## src/rtl/disc_writer_pkg.sv

```systemverilog
// Shared definitions for the floppy write-timing engine: state encoding,
// byte-format constants and the interval decode helper.
package disc_writer_pkg;

    typedef enum logic [2:0] {
        IDLE,
        WAITIDX,
        START,
        COUNT,
        DONE
    } state_t;

    localparam logic [7:0] END_OF_TRACK = 8'h00;
    localparam int         PULSE_BIT    = 7;
    localparam int         COUNT_WIDTH  = 7;

    // A pulse-bearing byte with a zero length still needs one tick to fire.
    function automatic logic [COUNT_WIDTH-1:0] interval_length(input logic [7:0] code);
        logic [COUNT_WIDTH-1:0] n;
        n = code[COUNT_WIDTH-1:0];
        if (n == '0 && code[PULSE_BIT]) begin
            n = COUNT_WIDTH'(1);
        end
        return n;
    endfunction

endpackage

```

## src/rtl/disc_writer_if.sv

```systemverilog
// Show-ahead FIFO read port consumed by the write-timing engine.
interface disc_writer_if;

    logic [7:0] data;
    logic       empty;
    logic       read;

    modport master (input data, input empty, output read);
    modport slave  (output data, output empty, input read);

endinterface

```

## src/rtl/disc_writer_pulsegen.sv

```systemverilog
// Retriggerable one-shot that stretches a single-cycle trigger into a
// PULSE_WIDTH-clock write-data pulse.
module disc_writer_pulsegen #(
    parameter int PULSE_WIDTH = 4
) (
    input  logic clk,
    input  logic rst_n,
    input  logic trigger,
    output logic pulse
);

    localparam int CW = $clog2(PULSE_WIDTH + 1);

    logic [CW-1:0] remaining;

    // Retriggering reloads the full width, so back-to-back pulses merge cleanly.
    always_ff @(posedge clk or negedge rst_n) begin
        if (!rst_n) begin
            remaining <= '0;
        end else if (trigger) begin
            remaining <= CW'(PULSE_WIDTH);
        end else if (remaining != '0) begin
            remaining <= remaining - CW'(1);
        end
    end

    assign pulse = (remaining != '0);

endmodule

```

## src/rtl/disc_writer.sv

```systemverilog
// Floppy write-timing engine: turns a stream of interval bytes from a FIFO
// into write-data pulses under a write gate, optionally index-aligned.
module disc_writer
    import disc_writer_pkg::*;
#(
    parameter int PULSE_WIDTH = 4
) (
    input  logic                 clk,
    input  logic                 rst_n,
    input  logic                 clken,
    input  logic                 run,
    input  logic                 wait_index,
    input  logic                 fd_index_in,
    disc_writer_if.master        fifo,
    output logic                 fd_wrdata_out,
    output logic                 fd_wrgate_out,
    output logic                 busy,
    output logic                 done,
    output logic                 underrun
);

    state_t                 state, state_next;
    logic [COUNT_WIDTH-1:0] counter, counter_next;
    logic                   pulse_flag, pulse_flag_next;
    logic                   gate, gate_next;
    logic                   underrun_q, underrun_next;
    logic                   pop;
    logic                   fire;

    logic                   idx_meta, idx_sync, idx_prev;
    logic                   index_edge;

    // Index pulse is asynchronous: two-flop synchroniser then edge detect.
    always_ff @(posedge clk or negedge rst_n) begin
        if (!rst_n) begin
            idx_meta <= 1'b0;
            idx_sync <= 1'b0;
            idx_prev <= 1'b0;
        end else begin
            idx_meta <= fd_index_in;
            idx_sync <= idx_meta;
            idx_prev <= idx_sync;
        end
    end

    assign index_edge = idx_sync & ~idx_prev;

    always_ff @(posedge clk or negedge rst_n) begin
        if (!rst_n) begin
            state      <= IDLE;
            counter    <= '0;
            pulse_flag <= 1'b0;
            gate       <= 1'b0;
            underrun_q <= 1'b0;
        end else begin
            state      <= state_next;
            counter    <= counter_next;
            pulse_flag <= pulse_flag_next;
            gate       <= gate_next;
            underrun_q <= underrun_next;
        end
    end

    always_comb begin
        state_next      = state;
        counter_next    = counter;
        pulse_flag_next = pulse_flag;
        gate_next       = gate;
        underrun_next   = underrun_q;
        pop             = 1'b0;
        fire            = 1'b0;

        if (!run) begin
            if (state != IDLE) begin
                state_next = IDLE;
                gate_next  = 1'b0;
            end
        end else begin
            unique case (state)
                IDLE: begin
                    underrun_next = 1'b0;
                    state_next    = wait_index ? WAITIDX : START;
                end

                WAITIDX: begin
                    if (index_edge) begin
                        state_next = START;
                    end
                end

                START: begin
                    if (!fifo.empty) begin
                        pop = 1'b1;
                        if (fifo.data == END_OF_TRACK) begin
                            state_next = DONE;
                        end else begin
                            counter_next    = interval_length(fifo.data);
                            pulse_flag_next = fifo.data[PULSE_BIT];
                            gate_next       = 1'b1;
                            state_next      = COUNT;
                        end
                    end
                end

                // The next byte is loaded on the very edge that ends the
                // current interval so pulse spacing stays exact.
                COUNT: begin
                    if (clken) begin
                        if (counter == COUNT_WIDTH'(1)) begin
                            fire = pulse_flag;
                            if (!fifo.empty) begin
                                pop = 1'b1;
                                if (fifo.data == END_OF_TRACK) begin
                                    gate_next  = 1'b0;
                                    state_next = DONE;
                                end else begin
                                    counter_next    = interval_length(fifo.data);
                                    pulse_flag_next = fifo.data[PULSE_BIT];
                                end
                            end else begin
                                underrun_next = 1'b1;
                                gate_next     = 1'b0;
                                state_next    = DONE;
                            end
                        end else begin
                            counter_next = counter - COUNT_WIDTH'(1);
                        end
                    end
                end

                DONE: begin
                    state_next = DONE;
                end

                default: begin
                    state_next = IDLE;
                end
            endcase
        end
    end

    disc_writer_pulsegen #(
        .PULSE_WIDTH (PULSE_WIDTH)
    ) u_pulsegen (
        .clk     (clk),
        .rst_n   (rst_n),
        .trigger (fire),
        .pulse   (fd_wrdata_out)
    );

    // Gate and busy follow run combinationally so an abort takes effect at once.
    assign fifo.read     = pop;
    assign fd_wrgate_out = gate & run;
    assign busy          = run && (state == WAITIDX || state == START || state == COUNT);
    assign done          = (state == DONE);
    assign underrun      = underrun_q;

endmodule

```

## src/flat_wrapper.sv

```systemverilog
// flat-port wrapper written by rule: the top's interface ports become plain ports
module disc_writer_flat import disc_writer_pkg::*;
#(
    parameter int PULSE_WIDTH = 4
)
  (clk, rst_n, clken, run, wait_index, fd_index_in, fd_wrdata_out, fd_wrgate_out, busy, done, underrun, fifo_data, fifo_empty, fifo_read);
  disc_writer_if fifo_i ();
  input  logic clk;
  input  logic rst_n;
  input  logic clken;
  input  logic run;
  input  logic wait_index;
  input  logic fd_index_in;
  output logic fd_wrdata_out;
  output logic fd_wrgate_out;
  output logic busy;
  output logic done;
  output logic underrun;
  input wire logic [$bits(fifo_i.data)-1:0] fifo_data;
  input wire logic [$bits(fifo_i.empty)-1:0] fifo_empty;
  output wire logic [$bits(fifo_i.read)-1:0] fifo_read;
  assign fifo_i.data = fifo_data;
  assign fifo_i.empty = fifo_empty;
  assign fifo_read = fifo_i.read;
  disc_writer #(.PULSE_WIDTH(PULSE_WIDTH)) u_core (.clk(clk), .rst_n(rst_n), .clken(clken), .run(run), .wait_index(wait_index), .fd_index_in(fd_index_in), .fifo(fifo_i), .fd_wrdata_out(fd_wrdata_out), .fd_wrgate_out(fd_wrgate_out), .busy(busy), .done(done), .underrun(underrun));
endmodule
```

## config.mk

```make
export PLATFORM = asap7
export DESIGN_NAME = disc_writer_flat
export DESIGN_NICKNAME = d
export VERILOG_FILES = /design/src/rtl/disc_writer_pkg.sv /design/src/rtl/disc_writer_if.sv /design/src/rtl/disc_writer_pulsegen.sv /design/src/rtl/disc_writer.sv /design/src/flat_wrapper.sv
export SDC_FILE = /design/constraint.sdc
export NUM_CORES = 1
export LEC_CHECK = 0
export BUFFER_PORTS_ARGS = -buffer_cell BUFx2_ASAP7_75t_R
export CAP_MARGIN = 20
export CORE_MARGIN = 0.5
export CORE_UTILIZATION = 52
export CORNER = WC
export CTS_CLUSTER_SIZE = 10
export DETAILED_ROUTE_END_ITERATION = 7
export PLACE_DENSITY = 0.78
export SLEW_MARGIN = 40
export SYNTH_ARGS = -nofsm -noshare
export SYNTH_HDL_FRONTEND = slang
export SYNTH_SLANG_ARGS = --single-unit
```

## constraint.sdc

```tcl
# times in ps, capacitances in fF
create_clock -name clk -period 980 [get_ports clk]
set_input_delay 98 -clock clk [delete_from_list [all_inputs] [get_ports clk]]
set_output_delay 98 -clock clk [all_outputs]
set_load 1 [all_outputs]
```

# After elaboration in Yosys (flattened, before gate mapping)
# Index checks and enable logic that the tools add are counted.
# classes
n_addsub	2
n_mul	0
n_div	0
magnitude_cmp	0
eq_ne	15
shifts	0
muxes	46
bitwise_logic	3
reduce_logical	18
# op_table
op	count
7-bit 2-to-1 mux	5
3-bit 2-to-1 mux	11
1-bit 2-to-1 mux	23
3-bit case mux with 5 select lines	1
7-bit case mux with 2 select lines	1
3-bit inequality test, second input constant	3
8-bit logical NOT	1
1-bit case mux with 2 select lines	4
2-bit nonzero test	4
7-bit by 1-bit == test with 1-bit output, second input constant	1
7-bit logical NOT	1
7-bit AND reduction	1
7-bit by 1-bit subtractor with 7-bit output, second input constant	1
3-bit by 2-bit == test with 1-bit output, second input constant	2
3-bit by 2-bit inequality test with 1-bit output, second input constant	2
6-bit AND reduction	1
3-bit nonzero test	2
5-bit AND reduction	1
2-bit inequality test, second input constant	2
4-bit by 3-bit inequality test with 1-bit output, second input constant	1
4-bit AND reduction	1
3-bit by 1-bit == test with 1-bit output, second input constant	1
3-bit == test, second input constant	1
3-bit logical NOT	1
other kinds (9)	12
# word_totals
register_bits	19
latch_bits	0
ramBits	0
romBits	0
inputBits	15
out_inout_bits	6
wordCells	93
n_memories	0

# Longest topological paths before layout
# Gate-level depths: netlist (run 1).
# depth
depth_word	8
mapped_depth	6
mapped_depth_nobuf	5

# Hierarchy
# Synthesis (run 1) repeated with hierarchy kept, for this count alone.
# unflattened
cells_unflattened	149
area_unflattened_um2	19.566
# by_module_without_submodules
mod	n_inst	cells_each	area_each_um2	seq_area_each_um2
disc_writer	1	133	17.409	6.065
disc_writer_pulsegen	1	16	2.158	1.137

# Worst setup path after synthesis (run 1)
# No wires, ideal clock.
# synth_timing
path_kind	register to output
startpoint	register u_core.counter[0]
endpoint	output fifo_read
t_arrival_ps	315.8
required_ps	882.0
slack_ps	566.2
path_stages_with_launch	5
path_buffers	0
path_cell_list	DFFASRHQNx1 -> INVx1 -> AND5x2 -> AO32x2 -> AND2x4
# synth_via
elab_chain_len	5
# synth_lines
item	line_no	text
start, declared	disc_writer.sv:23	logic [COUNT_WIDTH-1:0] counter, counter_next;
start signal, assigned	disc_writer.sv:57	counter <= counter_next;
7-bit by 1-bit == test with 1-bit output	disc_writer.sv:109	if (counter == COUNT_WIDTH'(1)) begin
1-bit 2-to-1 mux	disc_writer.sv:109	
1-bit 2-to-1 mux	disc_writer.sv:108	if (clken) begin
1-bit case mux with 2 select lines	disc_writer.sv:79	unique case (state)
1-bit 2-to-1 mux	disc_writer.sv:73	if (!run) begin
end, declared	flat_wrapper.sv:21	output wire logic [$bits(fifo_i.read)-1:0] fifo_read;
# Every way passes these cells.

# Worst setup path after layout (run 1)
# layout_timing
startpoint	register u_core.state[1]
endpoint	output fifo_read
# layout_via
elab_chain_len	3
elab_cells_between_ends	4
cone_classes	eq/ne: 2; mux: 2
# layout_lines
item	line_no	text
start, declared	disc_writer.sv:22	state_t state, state_next;
start signal, assigned	disc_writer.sv:56	state <= state_next;
3-bit by 2-bit == test with 1-bit output	disc_writer.sv:79	
1-bit case mux with 2 select lines (*)	disc_writer.sv:79	
1-bit 2-to-1 mux (*)	disc_writer.sv:73	
# Mark *: on every way between the ends. The rest lies on a longest branch, timed or not.

==> results of run 1 <==
per-stage QoR:
stage | std cells | total power [mW] | util, % | area [um^2] | hold slack (ps)
finish | 220 | 0.0765 | 63.7 | 22.7 | 21.3
global route | 220 | 0.0793 | 63.7 | 22.7 | 18.0
CTS | 220 | 0.0763 | 63.7 | 22.7 | 20.9
detailed placement | 216 | 0.0679 | 62.9 | 22.4 | 70.9
global placement | 216 | 0.0672 | 62.9 | 22.4 | 68.5
floorplan | 155 | 0.0631 | - | 20.0 | 67.2
routing by layer:
layer  vias up  track usage [%]
M6           0                0
M1         560                -
M5           0             2.33
M2         810             22.0
M7           -                0
M4          19             1.77
M3          89             19.9
power breakdown:
part	total (mW)	switching [mW]	internal, mW
Combinational	0.0368	0.0183	0.0183
Clock	0.00866	0.00542	0.00324
Sequential	0.0310	0.00856	0.0224
Total	0.0765	0.0323	0.0440
worst paths after layout:
path / end / from / depth (start not counted)
worst max register to register: u_core.counter[5] / u_core.state[2] / 5
worst min-delay path: u_core.idx_meta / fd_index_in / 1
min in group asynchronous: u_core.idx_sync / rst_n / 1
max in group asynchronous: u_core.counter[4] / rst_n / 1
worst max-delay path: fifo_read / u_core.state[1] / 5
worst min register to register: u_core.idx_sync / u_core.idx_meta / 1
flip-flops by register name (all words and copies together), names as in the netlist:
| register | count |
|---|---|
| u_core.counter | 7 |
| u_core.gate | 1 |
| u_core.idx_meta | 1 |
| u_core.idx_prev | 1 |
| u_core.idx_sync | 1 |
| u_core.pulse_flag | 1 |
| u_core.state | 3 |
| u_core.u_pulsegen.remaining | 3 |
| u_core.underrun | 1 |
cells by family (layout without fill, tap and decap cells):
| group | after synthesis | after routing | synth area share [%] |
|---|---|---|---|
| AO/OA/AOI/OAI | 44 | 44 | 27.1 |
| buffers and inverters | 20 | 41 | 5.83 |
| flip-flops | 19 | 19 | 37.4 |
| other | 1 | 19 | 0.227 |
| AND/OR/NAND/NOR | 53 | 53 | 29.4 |
final cells by class:
| type | instances | share of cell area (%) |
|---|---|---|
| multi-input combinational | 97 | 47.9 |
| sequential | 19 | 31.7 |
| timing repair buffer | 20 | 6.43 |
| tap | 44 | 5.66 |
| tie | 19 | 3.66 |
| inverter | 17 | 3.28 |
| clock buffer | 4 | 1.29 |
layout by cell type, fill, tap and decap left out:
| cell type | instances |
|---|---|
| AO21x1 | 7 |
| AO21x2 | 1 |
| OAI22x1 | 2 |
| NOR3x1 | 1 |
| NOR2x1 | 8 |
| NOR3x2 | 1 |
| TIEHIx1 | 19 |
| NAND2x2 | 1 |
| BUFx2 | 24 |
| NAND3x1 | 2 |
| INVx1 | 17 |
| AO222x2 | 2 |
| OR2x2 | 2 |
| DFFASRHQNx1 | 19 |
| AND4x1 | 3 |
| OA22x2 | 1 |
| AOI211x1 | 1 |
| NOR2x2 | 2 |
| AOI22x1 | 1 |
| OA211x2 | 3 |
| OAI21x1 | 2 |
| AND5x2 | 1 |
| NAND2x1 | 2 |
| AND2x4 | 1 |
| AND2x2 | 8 |
| OR3x1 | 3 |
| AO32x1 | 2 |
| OA21x2 | 11 |
| AND3x1 | 11 |
| AOI21x1 | 6 |
| AO221x1 | 2 |
| AO22x1 | 1 |
| AOI221x1 | 1 |
| AND5x1 | 1 |
| AO32x2 | 1 |
| OR4x1 | 6 |
==> results.yml, run 1 <==
run_status:
  status: "finished clean"
worst_setup_path:
  path_max_fanout: 9
  slowest_stage: "DFFASRHQNx1"
  reg2reg_slack_ps: 539
  critPathArrivalTime_ps: 464
  cp-start-kind: "flop"
  crit_type: "flop to output pin"
  crit_family: "flip-flops"
  endpoint_kind: "output pin"
  required_ps: 882
  worstPathBufferInverterCount: 2
  crit_chain: "INVx1 -> AND3x1 -> AO32x2 -> AND2x4 -> BUFx2"
  cpPeakStageDelay_ps: 153
clocking:
  clock_sinks: 19
  clock_latency_ps: 68
  numCtsBuffers: 3
  cts_tree: "built"
  htree_levels: 1
  cts.clk_slew.worst_paths_ps: 51
  cts_resized: 0
  clock_path_buffers: 2
  post-cts-setup-buffers: 0
  root_buffer: "BUFx2"
  cts_hold_buf: 0
die:
  dieArea_um2: 50.2
  die_x_um: 7.08
  io_pins: 21
  die_h_um: 7.08
  rows: 22
  start_util_pct: 54.1
  core_um2: 35.6
yosys:
  synth.largest_area_cell: "DFFASRHQNx1"
  ys_warn_count: 1
  ys_types: 37
  yosysSeqAreaShare_pct: 37.4
  synthFlopType: "DFFASRHQNx1"
  synth_commonest_cells: "DFFASRHQNx1, INVx1, AND3x1, OA21x2"
  async_flop_share_pct: 100
  avgSynthCellArea_um2: 0.140
  yosysMostFrequentCell: "DFFASRHQNx1"
  netlist_instances: 137
  ys_seq_elements: 19
  synthTopCellsByArea: "DFFASRHQNx1, OA21x2, AND3x1, INVx1, AND2x2"
  synth_top_area_share_pct: 37.4
  syn_area_um2: 19.2
global_route:
  grt_usage_pct: 9.46
  grt_overflow: 0
  grt_pass1_vias: 1393
  grt_max_degree: 20
  grt_pass1_wl_um: 601
route:
  drt_iter0_drc: 35
  vias: 1478
  top_layer_used: "M5"
  wirelength_um: 361
  wl_m4_um: 27
  detail_route.drc_violations: 0
  route.m3.wl_um: 189
  drt-wirelength-per-cell_um: 1.64
  route.layer.m2.wl_um: 136
  route.antenna.remaining_nets: 0
  dr.pass1.iters: 3
  avgViaCountPerCell: 6.72
power:
  peakVddDrop_mv: 1.02
  power.leakage_nw: 214
  powerDensity_mw_per_mm2: 3370
placement:
  dpl.hpwl_um: 285
  place_ws_ps: 504
  io_buffers: 20
  gp_congestion: 0.509
final_layout:
  ff_latch_area_um2: 7.20
  drive_above_1_share_pct: 33.5
  multi_input_area_um2: 10.9
  fill_cells: 207
  areaGrowthSynthToFinish_pct: 17.9
  final_nets: 192
  n_antenna_cell: 0
timing:
  slew_violations: 0
  rsz0062_at_grt: "false"
  timing.final.crit_share_pct: 57.3
  finalSetupViolations: 0
  hold_violations: 0
  worstMarginPinSlew_ps: 138
  skew_ps: 7.06
  layout_setup_ws_ps: 418
  fin_setup_tns_ps: 0
  fin_crit_ps: 562
  slew_headroom_pct: 56.8
  fmax_ghz: 1.78
min_path:
  min_path_type: "input port to flop"
run:
  max_cap_violations: 0
(Power assumes the default switching activity.)
==> run 2, diff against run 1 <==
Settings changed: ABC_AREA set to 1, PLACE_DENSITY 0.78 to 0.8.
Clock period 980 ps to 455 ps, I/O delays scaled along.
==> results.yml, run 2 <==
run_status:
  status: "finished clean"
worst_setup_path:
  slowest_stage: "DFFASRHQNx1"
  r2r-end: "u_core.counter[6]"
  r2r_cells: 7
  endpoint_kind: "output pin"
  crit_chain: "NAND2x1 -> NOR2x1 -> NAND2x1 -> NAND2x2 -> AND3x1 -> BUFx2"
  path_max_fanout: 4
  crit_type: "flop to output pin"
  cp_common_cell: "NAND2x1"
  critPathArrivalTime_ps: 385
  required_ps: 410
  r2r_start: "u_core.state[1]"
  cpPeakStageDelay_ps: 123
  cp-start-kind: "flop"
  reg2reg_slack_ps: 42
final_layout:
  largest_reg_flops: 7
  top_regs: "u_core.counter x7, u_core.state x3, u_core.u_pulsegen.remaining x3"
  areaGrowthSynthToFinish_pct: 19.6
  drive_above_1_share_pct: 29.9
  final_nets: 257
  n_antenna_cell: 0
  final_cell_mix: "BUFx2, NAND2x1, INVx1"
  layout_commonest_cell: "BUFx2"
  largest_register: "u_core.counter"
  fin_util_pct: 65.1
power:
  powerDensity_mw_per_mm2: 7700
  power.leakage_nw: 275
  peakVddDrop_mv: 1.69
die:
  core_um2: 43.4
  die_x_um: 7.74
  dieArea_um2: 59.9
  rows: 24
  io_pins: 21
  start_util_pct: 54.4
  die_h_um: 7.74
timing:
  fmax_ghz: 2.32
  slew_violations: 0
  fin_crit_ps: 430
  worstMarginPinSlew_ps: 132
  slew_headroom_pct: 58.7
  hold_violations: 0
  fin_setup_tns_ps: 0
  rsz0062_at_grt: "false"
  layout_setup_ws_ps: 24.6
  skew_ps: 6.64
  timing.final.crit_share_pct: 94.6
  finalSetupViolations: 0
global_route:
  grt_max_degree: 20
  grt_usage_pct: 8.94
  grt_pass1_vias: 1614
  grt_overflow: 0
  grt_pass1_wl_um: 670
clocking:
  clock_latency_ps: 69
  cts_tree: "built"
  clock_path_buffers: 2
  clock_sinks: 19
  root_buffer: "BUFx2"
  htree_levels: 1
  numCtsBuffers: 3
  cts.clk_slew.worst_paths_ps: 57
placement:
  gp_congestion: 0.488
  place_ws_ps: 49.7
  dpl.hpwl_um: 318
  io_buffers: 20
yosys:
  ys_seq_elements: 19
  ys_warn_count: 1
  synth.largest_area_cell: "DFFASRHQNx1"
  ys_types: 31
  synthTopCellsByArea: "DFFASRHQNx1, NAND2x1, OAI21x1, NOR2x1, INVx1"
  synthFlopType: "DFFASRHQNx1"
  async_flop_share_pct: 100
  synth_top_area_share_pct: 30.5
  syn_area_um2: 23.6
  netlist_instances: 190
  yosysSeqAreaShare_pct: 30.5
  avgSynthCellArea_um2: 0.124
  yosysMostFrequentCell: "NAND2x1"
  synth_commonest_cells: "NAND2x1, INVx1, DFFASRHQNx1"
run:
  max_cap_violations: 0
route:
  detail_route.drc_violations: 0
  route.m3.wl_um: 203
  vias: 1685
  route.layer.m2.wl_um: 161
  avgViaCountPerCell: 5.83
  wirelength_um: 399
  route.antenna.remaining_nets: 0
  wl_m4_um: 27
  drt-wirelength-per-cell_um: 1.38
  drt_iter0_drc: 24
  top_layer_used: "M5"
  dr.pass1.iters: 2
min_path:
  min_path_type: "input port to asynchronous set/reset pin"
run 2: kinds of logic (layout without fill, tap and decap cells):
kind of cell	after synthesis	count (layout)	synth area share, %
other cells	1	19	0.185
xor+xnor	2	2	1.36
flops	19	19	30.5
compound gates	46	46	23.0
simple gates	83	83	35.1
buf+inv	39	72	9.88
run 2: what timing repair did:
item	CTS	global route
gates resized for setup	1	0
hold endpoints to repair	20	0
endpoints found under the setup margin	1	1
hold buffers	3	0
setup buffers	4	4
pin swaps	0	1
run 2: worst max-delay path by stage:
stage                            from                 to  cells past startpoint
floorplan             u_core.state[0]  u_core.pulse_flag                      7
global placement      u_core.state[2]          fifo_read                      4
detailed placement    u_core.state[2]  u_core.counter[6]                      5
CTS                   u_core.state[0]          fifo_read                      5
global route        u_core.counter[2]          fifo_read                      6
finish              u_core.counter[2]          fifo_read                      6
run 2: area by class of cell:
type	instances	area, um^2
flip-flops and latches	19	7.20
multi-input cells	131	14.1
clock buffers	4	0.423
fillers	229	15.1
inverters	35	1.82
well taps	48	1.40
tie cells	19	0.831
repair buffers	33	2.48
run 2: power by group:
| group | switching [mW] | internal [mW] | leakage (nW) |
|---|---|---|---|
| Combinational | 0.0746 | 0.0539 | 225 |
| Sequential | 0.0111 | 0.0522 | 42.6 |
| Clock | 0.0129 | 0.0125 | 7.07 |
| Total | 0.0986 | 0.119 | 275 |
run 2: per-layer routing:
metal	GRT usage [%]	vias to the layer above
M7	0	-
M6	0	0
M5	1.65	0
M4	1.28	11
M3	18.5	67
M2	21.7	920
M1	-	687
run 2: stage by stage:
stage	hold WS, ps	instances	total power [mW]	instance area (um^2)
final	4.63	289	0.217	28.3
after global routing	5.89	289	0.226	28.3
after CTS	6.15	285	0.216	28.0
after detailed placement	52.4	274	0.187	26.9
after global placement	52.2	274	0.186	26.9
after floorplan	17.3	208	0.173	24.4
run 2: critical path, delay by kind of cell, from the launching register on:
| kind | cells | cell delay [ps] |
|---|---|---|
| buffers and inverters | 1 | 29 |
| flip-flops | 1 | 123 |
| AND/OR/NAND/NOR | 5 | 163 |
==> run 3, diff against run 2 <==
Settings changed: PLACE_DENSITY 0.8 to unset, PLACE_DENSITY_LB_ADDON set to 0.1.
==> results.yml, run 3 (synthesis results as in run 2) <==
timing:
  skew_ps: 5.96
  timing.final.crit_share_pct: 96.3
  rsz0062_at_grt: "false"
  fin_crit_ps: 438
  slew_headroom_pct: 56.5
  layout_setup_ws_ps: 16.7
  fin_setup_tns_ps: 0
  hold_violations: 0
  fmax_ghz: 2.28
  worstMarginPinSlew_ps: 139
  finalSetupViolations: 0
  slew_violations: 0
route:
  wirelength_um: 428
  route.antenna.remaining_nets: 0
  dr.pass1.iters: 4
  drt-wirelength-per-cell_um: 1.49
  vias: 1709
  drt_iter0_drc: 12
  avgViaCountPerCell: 5.93
  detail_route.drc_violations: 0
worst_setup_path:
  cp-start-kind: "flop"
  endpoint_kind: "output pin"
  critPathArrivalTime_ps: 393
  crit_type: "flop to output pin"
  path_max_fanout: 5
  required_ps: 410
final_layout:
  final_cell_mix: "BUFx2, NAND2x1, INVx1"
  top_regs: "u_core.counter x7, u_core.state x3, u_core.u_pulsegen.remaining x3"
  drive_above_1_share_pct: 29.6
  postLayoutCellArea_um2: 28.2
  fill_cells: 246
  final_nets: 256
  largest_register: "u_core.counter"
  areaGrowthSynthToFinish_pct: 19.4
  fin_util_pct: 65.0
  largest_reg_flops: 7
  layout_commonest_cell: "BUFx2"
  fin_cells: 288
  n_antenna_cell: 0
clocking:
  numCtsBuffers: 3
  cts_tree: "built"
  clock_sinks: 19
  htree_levels: 1
  cts.clk_slew.worst_paths_ps: 57
  clock_latency_ps: 70
  clock_path_buffers: 2
  root_buffer: "BUFx2"
run_status:
  status: "finished clean"
die:
  dieArea_um2: 59.9
  io_pins: 21
  rows: 24
  die_h_um: 7.74
  start_util_pct: 54.4
  core_um2: 43.4
  die_x_um: 7.74
global_route:
  grt_pass1_wl_um: 733
  grt_max_degree: 20
  grt_pass1_vias: 1707
  grt_overflow: 0
  grt_usage_pct: 9.82
power:
  powerDensity_mw_per_mm2: 7740
  peakVddDrop_mv: 1.63
  power.leakage_nw: 274
placement:
  place_ws_ps: 46.5
  io_buffers: 20
  placed_area_um2: 26.9
  dpl.hpwl_um: 338
  dpl.cell_count: 274
  gp_congestion: 0.541
min_path:
  min_path_type: "input port to flop"
run:
  max_cap_violations: 0
## run 3: final timing paths
| check | from | cells after the start | slack, ps | endpoint |
|---|---|---|---|---|
| max | u_core.counter[0] | 7 | 17 | fifo_read |
| min | fifo_data[7] | 3 | 6 | u_core.pulse_flag |
| max reg2reg | u_core.state[1] | 7 | 38 | u_core.counter[6] |
| min reg2reg | u_core.idx_meta | 1 | 68 | u_core.idx_sync |
| max in group asynchronous | rst_n | 2 | 409 | u_core.counter[6] |
| min in group asynchronous | rst_n | 2 | 7 | u_core.state[0] |
## run 3: layout make-up
type / instances / area (um^2) / area share, %
inverters: 35 / 1.82 / 6.46
well taps: 48 / 1.40 / 4.96
multi-input cells: 131 / 14.1 / 50.0
tie cells: 19 / 0.831 / 2.95
clock buffers: 4 / 0.423 / 1.50
flip-flops and latches: 19 / 7.20 / 25.5
repair buffers: 32 / 2.42 / 8.58
## run 3: power breakdown
group	internal [mW]	total (mW)	switching [mW]
Sequential	0.0522	0.0636	0.0114
Combinational	0.0538	0.129	0.0749
Clock	0.0125	0.0257	0.0132
Total	0.119	0.218	0.0994
## run 3: worst max-delay path, cell delays in order (launching register included)
cell         delay [ps]
DFFASRHQNx1         111
INVx2                30
NAND3x1              28
INVx1                23
NAND2x1              26
NAND2x2              34
AND3x1               42
BUFx2                29
## run 3: what timing repair did
action | CTS | global route
resized for setup | 2 | 0
hold buffers | 3 | 0
cloned | 0 | 0
pin swaps | 0 | 1
setup buffers | 4 | 3
endpoints found under the hold margin | 20 | 0
endpoints found under the setup margin | 1 | 1
## run 3: per-stage QoR
stage | hold slack, ps | total power [mW]
after floorplan | 17.3 | 0.173
after global placement | 52.4 | 0.186
after detailed placement | 52.4 | 0.188
after CTS | 4.09 | 0.217
after global routing | 3.99 | 0.227
final | 5.86 | 0.218
## run 3: per-layer routing
metal | up-vias | wire (um) | track usage, %
M7 | - | 0 | 0
M6 | 0 | 0 | 0
M5 | 0 | 14 | 2.92
M4 | 16 | 19 | 1.43
M3 | 57 | 239 | 22.1
M2 | 951 | 155 | 20.7
M1 | 685 | - | -
